### config.mk
export PLATFORM = ihp-sg13g2
export DESIGN_NAME = serial_add_ctrl
export DESIGN_NICKNAME = d
export VERILOG_FILES = /design/src/rtl/serial_add_ctrl.sv
export SDC_FILE = /design/constraint.sdc
export NUM_CORES = 1
export LEC_CHECK = 0
export CORE_UTILIZATION = 45
export CTS_BUF_LIST = sg13g2_buf_4
export CTS_CLUSTER_DIAMETER = 50
export CTS_CLUSTER_SIZE = 4
export DETAILED_ROUTE_END_ITERATION = 8
export DONT_BUFFER_PORTS = 1
export PLACE_DENSITY_LB_ADDON = 0.2
export SYNTH_ARGS = -nofsm -noshare
export SYNTH_HDL_FRONTEND = slang
export SYNTH_SLANG_ARGS = --single-unit
export TNS_END_PERCENT = 10
### constraint.sdc
create_clock -name clk -period 0.8 [get_ports clk]
set_input_delay 0 -clock clk [delete_from_list [all_inputs] [get_ports clk]]
set_output_delay 0 -clock clk [all_outputs]
set_load 0.02 [all_outputs]
### src/rtl/serial_add_ctrl.sv
`default_nettype none
// ============================================================================
// Module   : serial_add_ctrl
// Purpose  : Bit-serial add/subtract sequencer that feeds one full-adder cell
//            LSB first, with valid/ready handshakes on both sides.
// Revision : 1.0 - initial release
// ============================================================================
module serial_add_ctrl #(
  parameter int WIDTH = 8
) (
  input  logic             clk,
  input  logic             rst_n,
  input  logic             in_valid,
  output logic             in_ready,
  input  logic [WIDTH-1:0] a,
  input  logic [WIDTH-1:0] b,
  input  logic             cin,
  input  logic             sub,
  output logic             out_valid,
  input  logic             out_ready,
  output logic [WIDTH-1:0] s,
  output logic             c,
  output logic             ovf,
  output logic             busy
);

  localparam int                 c_cnt_w = $clog2(WIDTH);
  localparam logic [c_cnt_w-1:0] c_last  = c_cnt_w'(WIDTH - 1);
  localparam logic [c_cnt_w-1:0] c_one   = c_cnt_w'(1);

  typedef enum logic [1:0] {
    ST_IDLE = 2'd0,
    ST_RUN  = 2'd1,
    ST_DONE = 2'd2
  } state_t;

  state_t             r_state;
  state_t             w_state_next;
  logic [WIDTH-1:0]   r_a;
  logic [WIDTH-1:0]   r_b;
  logic [WIDTH-1:0]   r_s;
  logic               r_carry;
  logic               r_c;
  logic               r_ovf;
  logic [c_cnt_w-1:0] r_cnt;

  logic w_load;
  logic w_step;
  logic w_last;
  logic w_sum;
  logic w_cout;

  // The shared full-adder cell
  assign w_sum  = r_a[0] ^ r_b[0] ^ r_carry;
  assign w_cout = (r_a[0] & r_b[0]) | (r_a[0] & r_carry) | (r_b[0] & r_carry);

  assign w_load = (r_state == ST_IDLE) && in_valid;
  assign w_step = (r_state == ST_RUN);
  assign w_last = w_step && (r_cnt == c_last);

  always_ff @(posedge clk or negedge rst_n) begin
    if (!rst_n) begin
      r_state <= ST_IDLE;
    end else begin
      r_state <= w_state_next;
    end
  end

  always_comb begin
    w_state_next = r_state;
    case (r_state)
      ST_IDLE: if (in_valid)  w_state_next = ST_RUN;
      ST_RUN:  if (w_last)    w_state_next = ST_DONE;
      ST_DONE: if (out_ready) w_state_next = ST_IDLE;
      default:                w_state_next = ST_IDLE;
    endcase
  end

  always_ff @(posedge clk or negedge rst_n) begin
    if (!rst_n) begin
      r_a     <= '0;
      r_b     <= '0;
      r_s     <= '0;
      r_carry <= 1'b0;
      r_c     <= 1'b0;
      r_ovf   <= 1'b0;
      r_cnt   <= '0;
    end else if (w_load) begin
      // Subtraction is a + ~b + 1, so the forced carry replaces cin
      r_a     <= a;
      r_b     <= sub ? ~b : b;
      r_carry <= sub ? 1'b1 : cin;
      r_s     <= '0;
      r_cnt   <= '0;
    end else if (w_step) begin
      r_s     <= {w_sum, r_s[WIDTH-1:1]};
      r_a     <= {1'b0, r_a[WIDTH-1:1]};
      r_b     <= {1'b0, r_b[WIDTH-1:1]};
      r_carry <= w_cout;
      r_cnt   <= r_cnt + c_one;
      if (w_last) begin
        // On the MSB step r_carry is the carry into the sign bit
        r_c   <= w_cout;
        r_ovf <= r_carry ^ w_cout;
      end
    end
  end

  assign in_ready  = (r_state == ST_IDLE);
  assign out_valid = (r_state == ST_DONE);
  assign busy      = (r_state == ST_RUN) || (r_state == ST_DONE);
  assign s         = r_s;
  assign c         = r_c;
  assign ovf       = r_ovf;

endmodule
`default_nettype wire

[Yosys cells after proc, flatten, opt, wreduce, memory -nomap -nowiden]
Cells that the tools add are included.
Operators by class
  $add $sub $neg: 1
  equal/unequal tests: 6
  muxes and demuxes: 16
  bitwise gates (word level): 10
  reduce and logical (&&, ||, !) cells: 7
Operators with widths (number)
  $mux 8: 7
  $not 8->8: 1
  $mux 2: 3
  $mux 3: 2
  $pmux 2 s3: 1
  $reduce_and 3->1: 2
  $ne 2x1->1 const B: 2
  $add 3x1->3 const B: 1
  $and 1x1->1: 3
  $eq 3x3->1 const B: 1
  $mux 1: 3
  $xor 1x1->1: 3
  $eq 2x1->1 const B: 1
  $eq 2x2->1 const B: 1
  $logic_and 1x1->1: 2
  $logic_not 2->1: 1
  $ne 2x2->1 const B: 1
  $or 1x1->1: 2
  $reduce_bool 2->1: 1
  $logic_or 1x1->1: 1
  $not 1->1: 1
Storage, ports and cells
  register bits after elaboration: 32
  word-level logic and storage cells: 48

[Logic depth before layout (Yosys ltp)]
Gate-level depths: netlist (run 1).
  depth in word-level cells: 5
  gate-level depth with buffers: 6

[Worst setup path before layout (run 1)]
Ideal clock, no wire load.
  path type: reg-to-reg
  start: register r_state[1]
  end: register r_c, in the netlist c
  arrival: 0.640 ns
  required time: 0.681 ns
  path slack: 0.041 ns
  cell stages (with the launch flop): 5
  path buffers: 1
  clock period less this slack: 0.759 ns
  path through: dfrbpq_1 > buf_8 > nand2b_2 > or2_1 > mux2_1
Between the ends
  cells in the longest elaborated chain, start to end: 4
  elaborated cells between the ends (all ways): 6
RTL lines
  start: declaration: RTL line 37  | state_t r_state;
  start signal: assignment: RTL line 65  | r_state <= w_state_next;
  $logic_not 2->1: RTL line 57  | assign w_load = (r_state == ST_IDLE) && in_valid;
  $logic_and 1x1->1: RTL line 57
  $not 1->1 (no source line)
  $reduce_and 3->1 (no source line) (*)
  end signal: assignment: RTL line 103  | r_c <= w_cout;
  end: declaration: RTL line 43  | logic r_c;
Every way passes the cells marked *; elsewhere a longest branch is shown, timed or not.
A chain may end at the register's enable or synchronous reset.

[Final worst setup path (run 1)]
  start: register r_state[0]
  end: register r_a[2]
Between the ends
  cells in the longest elaborated chain, start to end: 3
  elaborated cells between the ends (all ways): 5
RTL lines
  $logic_not 2->1: RTL line 57
  $logic_and 1x1->1: RTL line 57
  $mux 8 or $reduce_bool 2->1 (tied branches)
  end signal: assignment: RTL line 97  | r_a <= {1'b0, r_a[WIDTH-1:1]};
  end: declaration: RTL line 39  | logic [WIDTH-1:0] r_a;
Parallel ways exist; a longest one is shown, timed or not.

==> results of run 1 <==
-- metal layers --
metal | wire (µm) | part of all wire [%] | up-vias | global-route usage, %
Metal3 | 2300 | 42 | 30 | 8.86
Metal1 | - | - | 669 | -
Metal4 | 127 | 2.3 | 2 | 0.140
Metal2 | 3010 | 55 | 602 | 16.1
Metal5 | 0 | 0 | - | 0
-- flip-flops by register name (all words and copies together) (netlist names) --
register  flops
r_a           8
r_b           8
s             8
r_cnt         3
r_state       2
c             1
ovf           1
r_carry       1
-- synthesized netlist by cell type --
| master | instances |
|---|---|
| a21o_1 | 9 |
| a22oi_1 | 15 |
| and2_1 | 7 |
| buf_1 | 3 |
| buf_2 | 3 |
| buf_4 | 1 |
| buf_8 | 2 |
| dfrbpq_1 | 32 |
| inv_1 | 11 |
| inv_4 | 1 |
| mux2_1 | 5 |
| nand2_1 | 6 |
| nand2b_1 | 8 |
| nand2b_2 | 2 |
| nand3_1 | 3 |
| nor2_1 | 2 |
| nor2b_1 | 2 |
| nor2b_2 | 2 |
| nor3_1 | 1 |
| o21ai_1 | 34 |
| or2_1 | 5 |
| xnor2_1 | 2 |
| xor2_1 | 8 |
-- what timing repair did --
action                     4_1_cts  5_1_grt
setup endpoints to repair       31       32
pin swaps                        2        6
cloned                           0        0
hold endpoints to repair        46       34
resized for setup                8        4
hold buffers                    15        4
-- final cells by class --
cell class	instances	area, µm²	share of cell area [%]
repair buffers	39	533	15.3
inverters	12	74.4	2.13
clock buffers	9	131	3.74
multi-input cells	111	1180	33.8
flip-flops and latches	32	1570	45.0
-- per-stage QoR --
stage / total power (µW) / worst slack, ns / hold slack (ns)
floorplan: 4740 / 0.0415 / 0.0818
global placement: 5050 / 0.0231 / 0.110
detailed placement: 5120 / -0.0341 / 0.0972
CTS: 5990 / -0.00750 / -0.121
global route: 6400 / -0.104 / 0.00549
finish: 6030 / -0.0252 / 0.0117
-- how the worst max path moves through the flow --
stage	end	slack (ns)	depth (start not counted)
2_1_floorplan	c$_DFFE_PN0P_	0.04	4
3_3_place_gp	r_carry$_DFFE_PN0P_	0.02	4
3_5_place_dp	r_a[7]$_DFFE_PN0P_	-0.03	5
4_1_cts	r_carry$_DFFE_PN0P_	-0.008	4
5_1_grt	r_a[2]$_DFFE_PN0P_	-0.10	4
6_report	r_a[2]$_DFFE_PN0P_	-0.03	4
-- logic make-up (layout without fill, tap and decap cells) --
kind of cell	Yosys count	after routing	synth area share, %
buffers and inverters	21	60	6.22
AND/OR/NAND/NOR	38	38	11.9
XOR/XNOR	10	10	4.97
AO/OA/AOI/OAI	58	58	20.1
flip-flops	32	32	53.7
multiplexers	5	5	3.11
-- power groups by stage --
stage / Clock (µW) / Sequential, µW / Combinational [µW]
after floorplan: 0 / 3470 / 1260
after global placement: 0 / 3570 / 1490
after detailed placement: 0 / 3590 / 1530
after CTS: 801 / 3570 / 1610
after global routing: 873 / 3620 / 1910
final: 781 / 3560 / 1690
==> reports/metrics.csv, run 1 <==
metric,value,unit
core,0.00606,mm²
yosysWarnings,1,
cts_tree,built,
leakagePower,0.187,µW
syn_inst,164,
setup_viol,3,
p_clk_share,13.0,%
grt_overflow,0,
syn_nets,186,
post-route-util,57.6,%
seq_area_frac_synth,53.7,%
fin_crit_sh,103,%
vias,1303,
drt-pass1-iter-count,4,
io-pin-count,35,
rows,20,
r2r_start,r_state[0]$_DFFE_PN0P_,
finalWirelength,5430,µm
synth_seq_cells,32,
grt_usage,6.03,%
switching_share,26.7,%
final_cells,203,
p_int,4420,µW
worst_slack,-0.0252,ns
final_area,0.00349,mm²
rsz0062_at_grt,true,
clock_skew,0.00581,ns
min_period,0.825,ns
maxCapViolCount,0,
nets,227,
clock_path_buffers,2,
status,"finished, violations left",
cpMaxStageDelayCell,dfrbpq_2,
well_tap_count,0,
path_delay_family,compound AO/OA/AOI/OAI gates,
place.gp.congestion,0.514,
crit_required,0.88,ns
critPathLaunchType,flip-flop,
insertedDiodeCount,0,
layout_commonest_cell,o21ai_1,
cp.buffers_inverters,1,
min_path_type,input pin to flip-flop,
placed_cell_area,0.00298,mm²
slowest_delay,0.22,ns
hold_end,r_state[0]$_DFFE_PN0P_,
p_per_area,1730,mW/mm²
timing.rr.end,r_a[2]$_DFFE_PN0P_,
cts_buffers,9,
relSlewSlack,92.8,%
rr_worst_depth,4,
synth.distinct_cells,23,
arrival,0.90,ns
avgSynthCellArea,17.8,µm²
clock-sinks,32,
hold_violations,0,
reg2reg_setup_slack,-0.03,ns
vdd_drop_max,11500,µV
cts-root-buf,buf_4,
post-route-drc-count,0,
cp-startpoint,r_state[0]$_DFFE_PN0P_,
htreeDepth,3,
hold_start,in_valid,
synth_area,0.00292,mm²
yosysTopAreaCellShare,53.7,%
postRouteAntennaNets,0,
synthTopCellsByArea,"dfrbpq_1 (54%), o21ai_1 (11%), a22oi_1 (5.6%)",
p_switching,1610,µW
seqPwrFrac,59.0,%
dpl.hpwl,3790,µm
clkTransAtPathRegs,0.04,ns
wl_per_cell,26.8,µm
grt_pass1_wl,8910,µm
synth.largest_area_cell,dfrbpq_1,
initial_utilization,48.2,%
cp_max_fo,8,
area_growth,19.6,%
violations,"fanout limit, setup timing",
endpoint_kind,flip-flop,
io_buffers,0,
drive_above_1_share,15.8,%
crit_path_cell_trace,buf_2 -> nor2b_2 -> a22oi_1 -> o21ai_1,
cts_setup_buffers,0,
drtIter0Drc,79,
final_max_slew_viol_count,0,
dieArea,0.0134,mm²
drv_fanout,1,
drt-vias-per-instance,6.42,
max_slew.worst_pin.slew,0.181,ns
max_freq,1210,MHz
combPwrFrac,28.0,%
grt_start_max_net_pins,33,
die_height,116,µm
clk_latency,0.22,ns
antenna_found_initial,0,
critPathKind,flip-flop to flip-flop,
die_x,116,µm
totalNegativeSetupSlack,-0.0475,ns
min_delay_path_depth,2,
n_fill_cell,319,
dp_cells,175,
grt_pass1_vias,1393,
layout_common_cells,"o21ai_1 (34), dfrbpq_1 (30), dlygate4sd3_1 (18), a22oi_1 (15), buf_4 (12)",
Power figures use the tool's default switching activity.
==> run 2, diff against run 1 <==
ABC_AREA = 1   (was not set)
==> run 2 against run 1 <==
The flow finishes with violations (hold timing, fanout limit). Die area down 1.4%. Non-clock buffer count up 4. Core utilization up 3.0 points. First-iteration DRC count down 7.6%. Sequential power about the same. Clock skew up 0.0022 ns. Global-route usage down 0.50 points. Maximum frequency up 5.9%. Largest cell class unchanged.
==> reports/metrics.csv, run 2 <==
metric,value,unit
placed_cell_area,0.00297,mm²
leakagePower,0.175,µW
cpMaxStageDelayCell,dfrbpq_2,
io_buffers,0,
relSlewSlack,91.3,%
hold_violations,1,
min_period,0.779,ns
dp_cells,186,
p_per_area,1720,mW/mm²
avgSynthCellArea,16.1,µm²
max_slew.worst_pin.slew,0.217,ns
rsz0062_at_grt,true,
area_growth,26.8,%
layout_commonest_cell,nand2_1,
postRouteAntennaNets,0,
layout_common_cells,"nand2_1 (45), dfrbpq_1 (31), nand2_2 (22), inv_1 (20), dlygate4sd3_1 (20)",
io-pin-count,35,
insertedDiodeCount,0,
drive_above_1_share,21.6,%
slowest_delay,0.20,ns
crit_required,0.91,ns
min_path_type,input pin to flip-flop,
final_area,0.00363,mm²
setup_viol,0,
arrival,0.89,ns
die_x,115,µm
reg2reg_setup_slack,0.02,ns
seq_area_frac_synth,54.8,%
dieArea,0.0132,mm²
vias,1254,
synth.largest_area_cell,dfrbpq_1,
n_fill_cell,318,
final_cells,231,
critPathKind,flip-flop to flip-flop,
antenna_found_initial,0,
clkTransAtPathRegs,0.04,ns
drt-vias-per-instance,5.43,
grt_overflow,0,
regArea,0.00157,mm²
final_max_slew_viol_count,0,
cts_tree,built,
violations,"hold timing, fanout limit",
post-route-drc-count,0,
cp.buffers_inverters,2,
yosysTopAreaCellShare,54.8,%
place.gp.congestion,0.477,
die_height,115,µm
cts_buffers,9,
pre_cts_ws,0.00464,ns
cp_max_fo,8,
initial_utilization,47.8,%
yosysMostFrequentCell,nand2_1,
critPathLaunchType,flip-flop,
clk_latency,0.22,ns
worst_slack,0.0205,ns
worst_path_most_repeated_cell,buf_8,
max_freq,1280,MHz
synthTopCellsByArea,"dfrbpq_1 (55%), nand2_1 (11%), nand2_2 (8.4%)",
grt_usage,5.53,%
endpoint_kind,flip-flop,
vdd_drop_max,28900,µV
synth_seq_cells,32,
grt_pass1_wl,7810,µm
drt-pass1-iter-count,4,
synth_common_cells,"nand2_1 (45), dfrbpq_1 (32), nand2_2 (22)",
maxCapViolCount,0,
finalPower,6250,µW
syn_nets,200,
multi_input_area,0.00111,mm²
dpl.hpwl,3570,µm
finalWirelength,4960,µm
drv_fanout,1,
ys.flop_type,dfrbpq_1,
clock-sinks,32,
path_delay_family,buffers and inverters,
grt_start_max_net_pins,33,
well_tap_count,0,
grt_pass1_vias,1317,
drtIter0Drc,73,
holdWs,-0.000868,ns
synth_area,0.00286,mm²
synth.distinct_cells,17,
wl_per_cell,21.5,µm
cts-root-buf,buf_4,
status,"finished, violations left",
htreeDepth,3,
yosysWarnings,1,
crit_path_cell_trace,o21ai_1 -> buf_8 -> buf_8 -> nand2_1 -> nand3_1,
fin_crit_sh,97.4,%
clock_skew,0.00800,ns
core,0.00599,mm²
nets,248,
rows,20,
clock_path_buffers,2,
syn_inst,178,
## run 2: changes by cell type in the layout (fill, tap and decap cells not counted), moves of 3 or more
cell      previous run  this run
nand2_1              4        45
nand2_2              2        22
o21ai_1             34        15
nand3_1              3        19
a22oi_1             15         0
inv_1                9        20
a21o_1               9         1
nand2b_1             8         0
and2_1               7         0
mux2_1               5         0
or2_1                5         0
buf_8                1         5
buf_2                6         3
nor2_1               1         4
## run 2: cell families after synthesis
group           Yosys count  share of synthesized area, %
compound gates           18                          5.84
buf+inv                  23                          6.35
xor+xnor                  7                          3.55
simple gates             98                          29.4
flops                    32                          54.8
## run 2: area by class of cell
cell class                      count  area share, %
Timing Repair Buffer               43           18.3
Clock inverter                      7           1.05
Multi-Input combinational cell    123           30.7
Inverter                           17           3.05
Clock buffer                        9           3.60
Sequential cell                    32           43.3
## run 2: worst paths after layout
check / startpoint / to / depth (start not counted)
setup / recovery: r_state[0]$_DFFE_PN0P_ / r_carry$_DFFE_PN0P_ / 5
min in group asynchronous: rst_n / r_a[2]$_DFFE_PN0P_ / 2
hold / removal: in_valid / r_b[5]$_DFFE_PN0P_ / 4
hold reg to reg: r_a[7]$_DFFE_PN0P_ / r_a[7]$_DFFE_PN0P_ / 2
max in group asynchronous: rst_n / r_state[1]$_DFFE_PN0P_ / 2
setup reg to reg: r_state[0]$_DFFE_PN0P_ / r_carry$_DFFE_PN0P_ / 5
## run 2: metal layers
metal | vias up | GRT usage, % | wire length [µm]
Metal1 | 684 | - | -
Metal5 | - | 0 | 0
Metal2 | 562 | 14.4 | 2780
Metal4 | 0 | 0 | 42
Metal3 | 8 | 8.44 | 2130
## run 2: what timing repair did
item | in CTS | in global routing
hold buffers | 19 | 2
pin swaps | 1 | 3
hold endpoints to repair | 50 | 32
endpoints found under the setup margin | 1 | 22
resized for setup | 0 | 9
setup buffers | 0 | 7
## run 2: worst register-to-register path, stage by stage (launching register included)
cell and delay [ns]:
dfrbpq_2 0.20, o21ai_1 0.15, buf_8 0.14, buf_8 0.09, nand2_1 0.05, nand3_1 0.04
## run 2: per-stage QoR
| step | utilization (%) | setup TNS [ns] |
|---|---|---|
| 2_1_floorplan | - | -0.0140 |
| 3_3_place_gp | 49.6 | 0 |
| 3_5_place_dp | 49.6 | 0 |
| 4_1_cts | 57.6 | 0 |
| 5_1_grt | 60.6 | -0.214 |
| 6_report | 60.6 | 0 |
## run 2: power by group
part	internal, µW	total (µW)	switching [µW]
Clock	438	841	403
Sequential	3130	3560	427
Combinational	886	1860	971
==> run 3, diff against run 2 <==
--- a/config.mk
+++ b/config.mk
@@ -8,3 +8,3 @@
 export ABC_AREA = 1
-export CORE_UTILIZATION = 45
+export CORE_UTILIZATION = 25
 export CTS_BUF_LIST = sg13g2_buf_4
==> constraint.sdc (replaced) <==
create_clock -name clk -period 0.8 [get_ports clk]
set_input_delay 0.16 -clock clk [delete_from_list [all_inputs] [get_ports clk]]
set_output_delay 0.16 -clock clk [all_outputs]
set_load 0.02 [all_outputs]
==> run 3 against run 2 <==
The run ends with setup timing unresolved. Die area rose by 53%. Clock-buffer cell count is the same. First-iteration DRC count is 32% lower. Critical endpoint is now busy. Sequential power is essentially flat. Clock skew shrank 0.0028 ns. Routed wire length is 5.0% higher. Critical path depth decreased by 1. Worst setup slack got worse by 0.029 ns. Combinational power fell by 4%. Largest cell class unchanged. Via count is 9.7% lower.
==> reports/metrics.csv, run 3 (synthesis gave the netlist of run 2 again) <==
metric,value,unit
vias,1132,
timing.rr.end,s[5]$_DFFE_PN0P_,
cp-startpoint,r_state[1]$_DFFE_PN0P_,
clk_latency,0.22,ns
layout_common_cells,"nand2_1 (44), dfrbpq_1 (30), nand2_2 (23), inv_1 (19), nand3_1 (19)",
p_per_area,1890,mW/mm²
layout_commonest_cell,nand2_1,
grt_start_max_net_pins,33,
grt_overflow,0,
placed_cell_area,0.00300,mm²
die_x,142,µm
totalNegativeSetupSlack,-0.00806,ns
p_int,4430,µW
min_path_type,input pin to asynchronous set/reset pin,
core,0.0109,mm²
critPathLaunchType,flip-flop,
htreeDepth,3,
dieArea,0.0201,mm²
critPathKind,flip-flop to output pin,
cts-root-buf,buf_4,
cp_max_fo,3,
cp.buffers_inverters,2,
grt_pass1_vias,1295,
cpMaxStageDelayCell,dfrbpq_2,
dpl.hpwl,3850,µm
crit_path_cell_trace,inv_4 -> nand2_2 -> buf_8 -> nand2_2,
die_height,142,µm
postRouteAntennaNets,0,
drive_above_1_share,25.8,%
seqPwrFrac,57.5,%
clock_path_buffers,2,
critPathCapture,busy,
rsz0062_at_grt,true,
vdd_drop_max,15800,µV
rows,27,
drt-vias-per-instance,5.42,
grt_usage,3.83,%
max_slew.worst_pin.slew,0.157,ns
place.gp.congestion,0.511,
leakagePower,0.487,µW
insertedDiodeCount,0,
cts_buffers,9,
p_clk_share,13.7,%
combPwrFrac,28.9,%
fin_crit_sh,101,%
rr_worst_depth,5,
area_growth,14.7,%
drt-pass1-iter-count,4,
initial_utilization,26.3,%
clock-sinks,32,
status,"finished, violations left",
antenna_found_initial,0,
final_max_slew_viol_count,0,
clkTransAtPathRegs,0.04,ns
slowest_delay,0.21,ns
reg2reg_setup_slack,0.01,ns
endpoint_kind,output pin,
well_tap_count,0,
max_freq,1240,MHz
path_delay_family,flip-flops,
drv_fanout,0,
io_buffers,0,
nets,226,
p_switching,1770,µW
worst_path_most_repeated_cell,nand2_2,
switching_share,28.5,%
n_fill_cell,748,
crit_required,0.64,ns
cts_tree,built,
cp.depth,4,
finalPower,6200,µW
relSlewSlack,93.8,%
wl_per_cell,24.9,µm
violations,setup timing,
r2r_start,r_state[0]$_DFFE_PN0P_,
clock_skew,0.00523,ns
arrival,0.65,ns
io-pin-count,35,
setup_viol,1,
drtIter0Drc,50,
post-route-drc-count,0,
finalWirelength,5210,µm
hold_violations,0,
maxCapViolCount,0,
worst_slack,-0.00806,ns
min_period,0.808,ns
final_area,0.00328,mm²
grt_pass1_wl,8040,µm
==> run 3: worst min-delay path by stage <==
stage | from | to | cells past startpoint
global placement | out_ready | r_state[1]$_DFFE_PN0P_ | 1
floorplan | out_ready | r_state[1]$_DFFE_PN0P_ | 1
finish | rst_n | r_b[6]$_DFFE_PN0P_ | 0
detailed placement | out_ready | r_state[1]$_DFFE_PN0P_ | 1
global route | rst_n | r_a[3]$_DFFE_PN0P_ | 0
CTS | out_ready | r_state[1]$_DFFE_PN0P_ | 1
==> run 3: what timing repair did <==
| action | in CTS | in global routing |
|---|---|---|
| gates resized for setup | 13 | 3 |
| pin swaps | 2 | 1 |
| hold buffers | 0 | 1 |
| endpoints found under the setup margin | 7 | 34 |
| setup buffers | 3 | 1 |
| endpoints found under the hold margin | 0 | 1 |
==> run 3: power groups by stage <==
stage	Combinational, µW	Clock, µW	Sequential (µW)
after CTS	1810	880	3590
after global routing	2020	962	3640
after floorplan	1090	0	3510
final	1790	847	3560
after global placement	1650	0	3600
after detailed placement	1650	0	3600
==> run 3: area by class of cell <==
| cell class | instances | area, µm² | area share [%] |
|---|---|---|---|
| clock inverters | 7 | 38.1 | 1.16 |
| multi-input cells | 123 | 1120 | 34.1 |
| inverters | 17 | 116 | 3.54 |
| flip-flops and latches | 32 | 1570 | 47.9 |
| clock buffers | 9 | 131 | 3.98 |
| repair buffers | 21 | 305 | 9.30 |
==> run 3: metrics by stage <==
stage	setup WS, ns	hold WS (ns)	std cells	util, %
after floorplan	-0.00360	0.242	178	-
after global placement	-0.00251	0.246	188	27.6
after detailed placement	-0.00334	0.247	188	27.6
after CTS	-0.0243	0.00392	207	29.8
after global routing	-0.0682	0.00514	209	30.1
final	-0.00806	0.0348	209	30.1
==> run 3: metal layers <==
layer | wire length (µm) | vias up | GRT usage, %
Metal1 | - | 647 | -
Metal2 | 2590 | 481 | 8.10
Metal3 | 2610 | 4 | 7.27
Metal4 | 12 | 0 | 0
Metal5 | 0 | - | 0
==> run 3: worst reg2reg max path, stage delays in order (launching register included) <==
cell and delay, ns:
dfrbpq_2 0.21, o21ai_1 0.15, buf_8 0.13, buf_8 0.08
nand2_2 0.04, o21ai_1 0.05
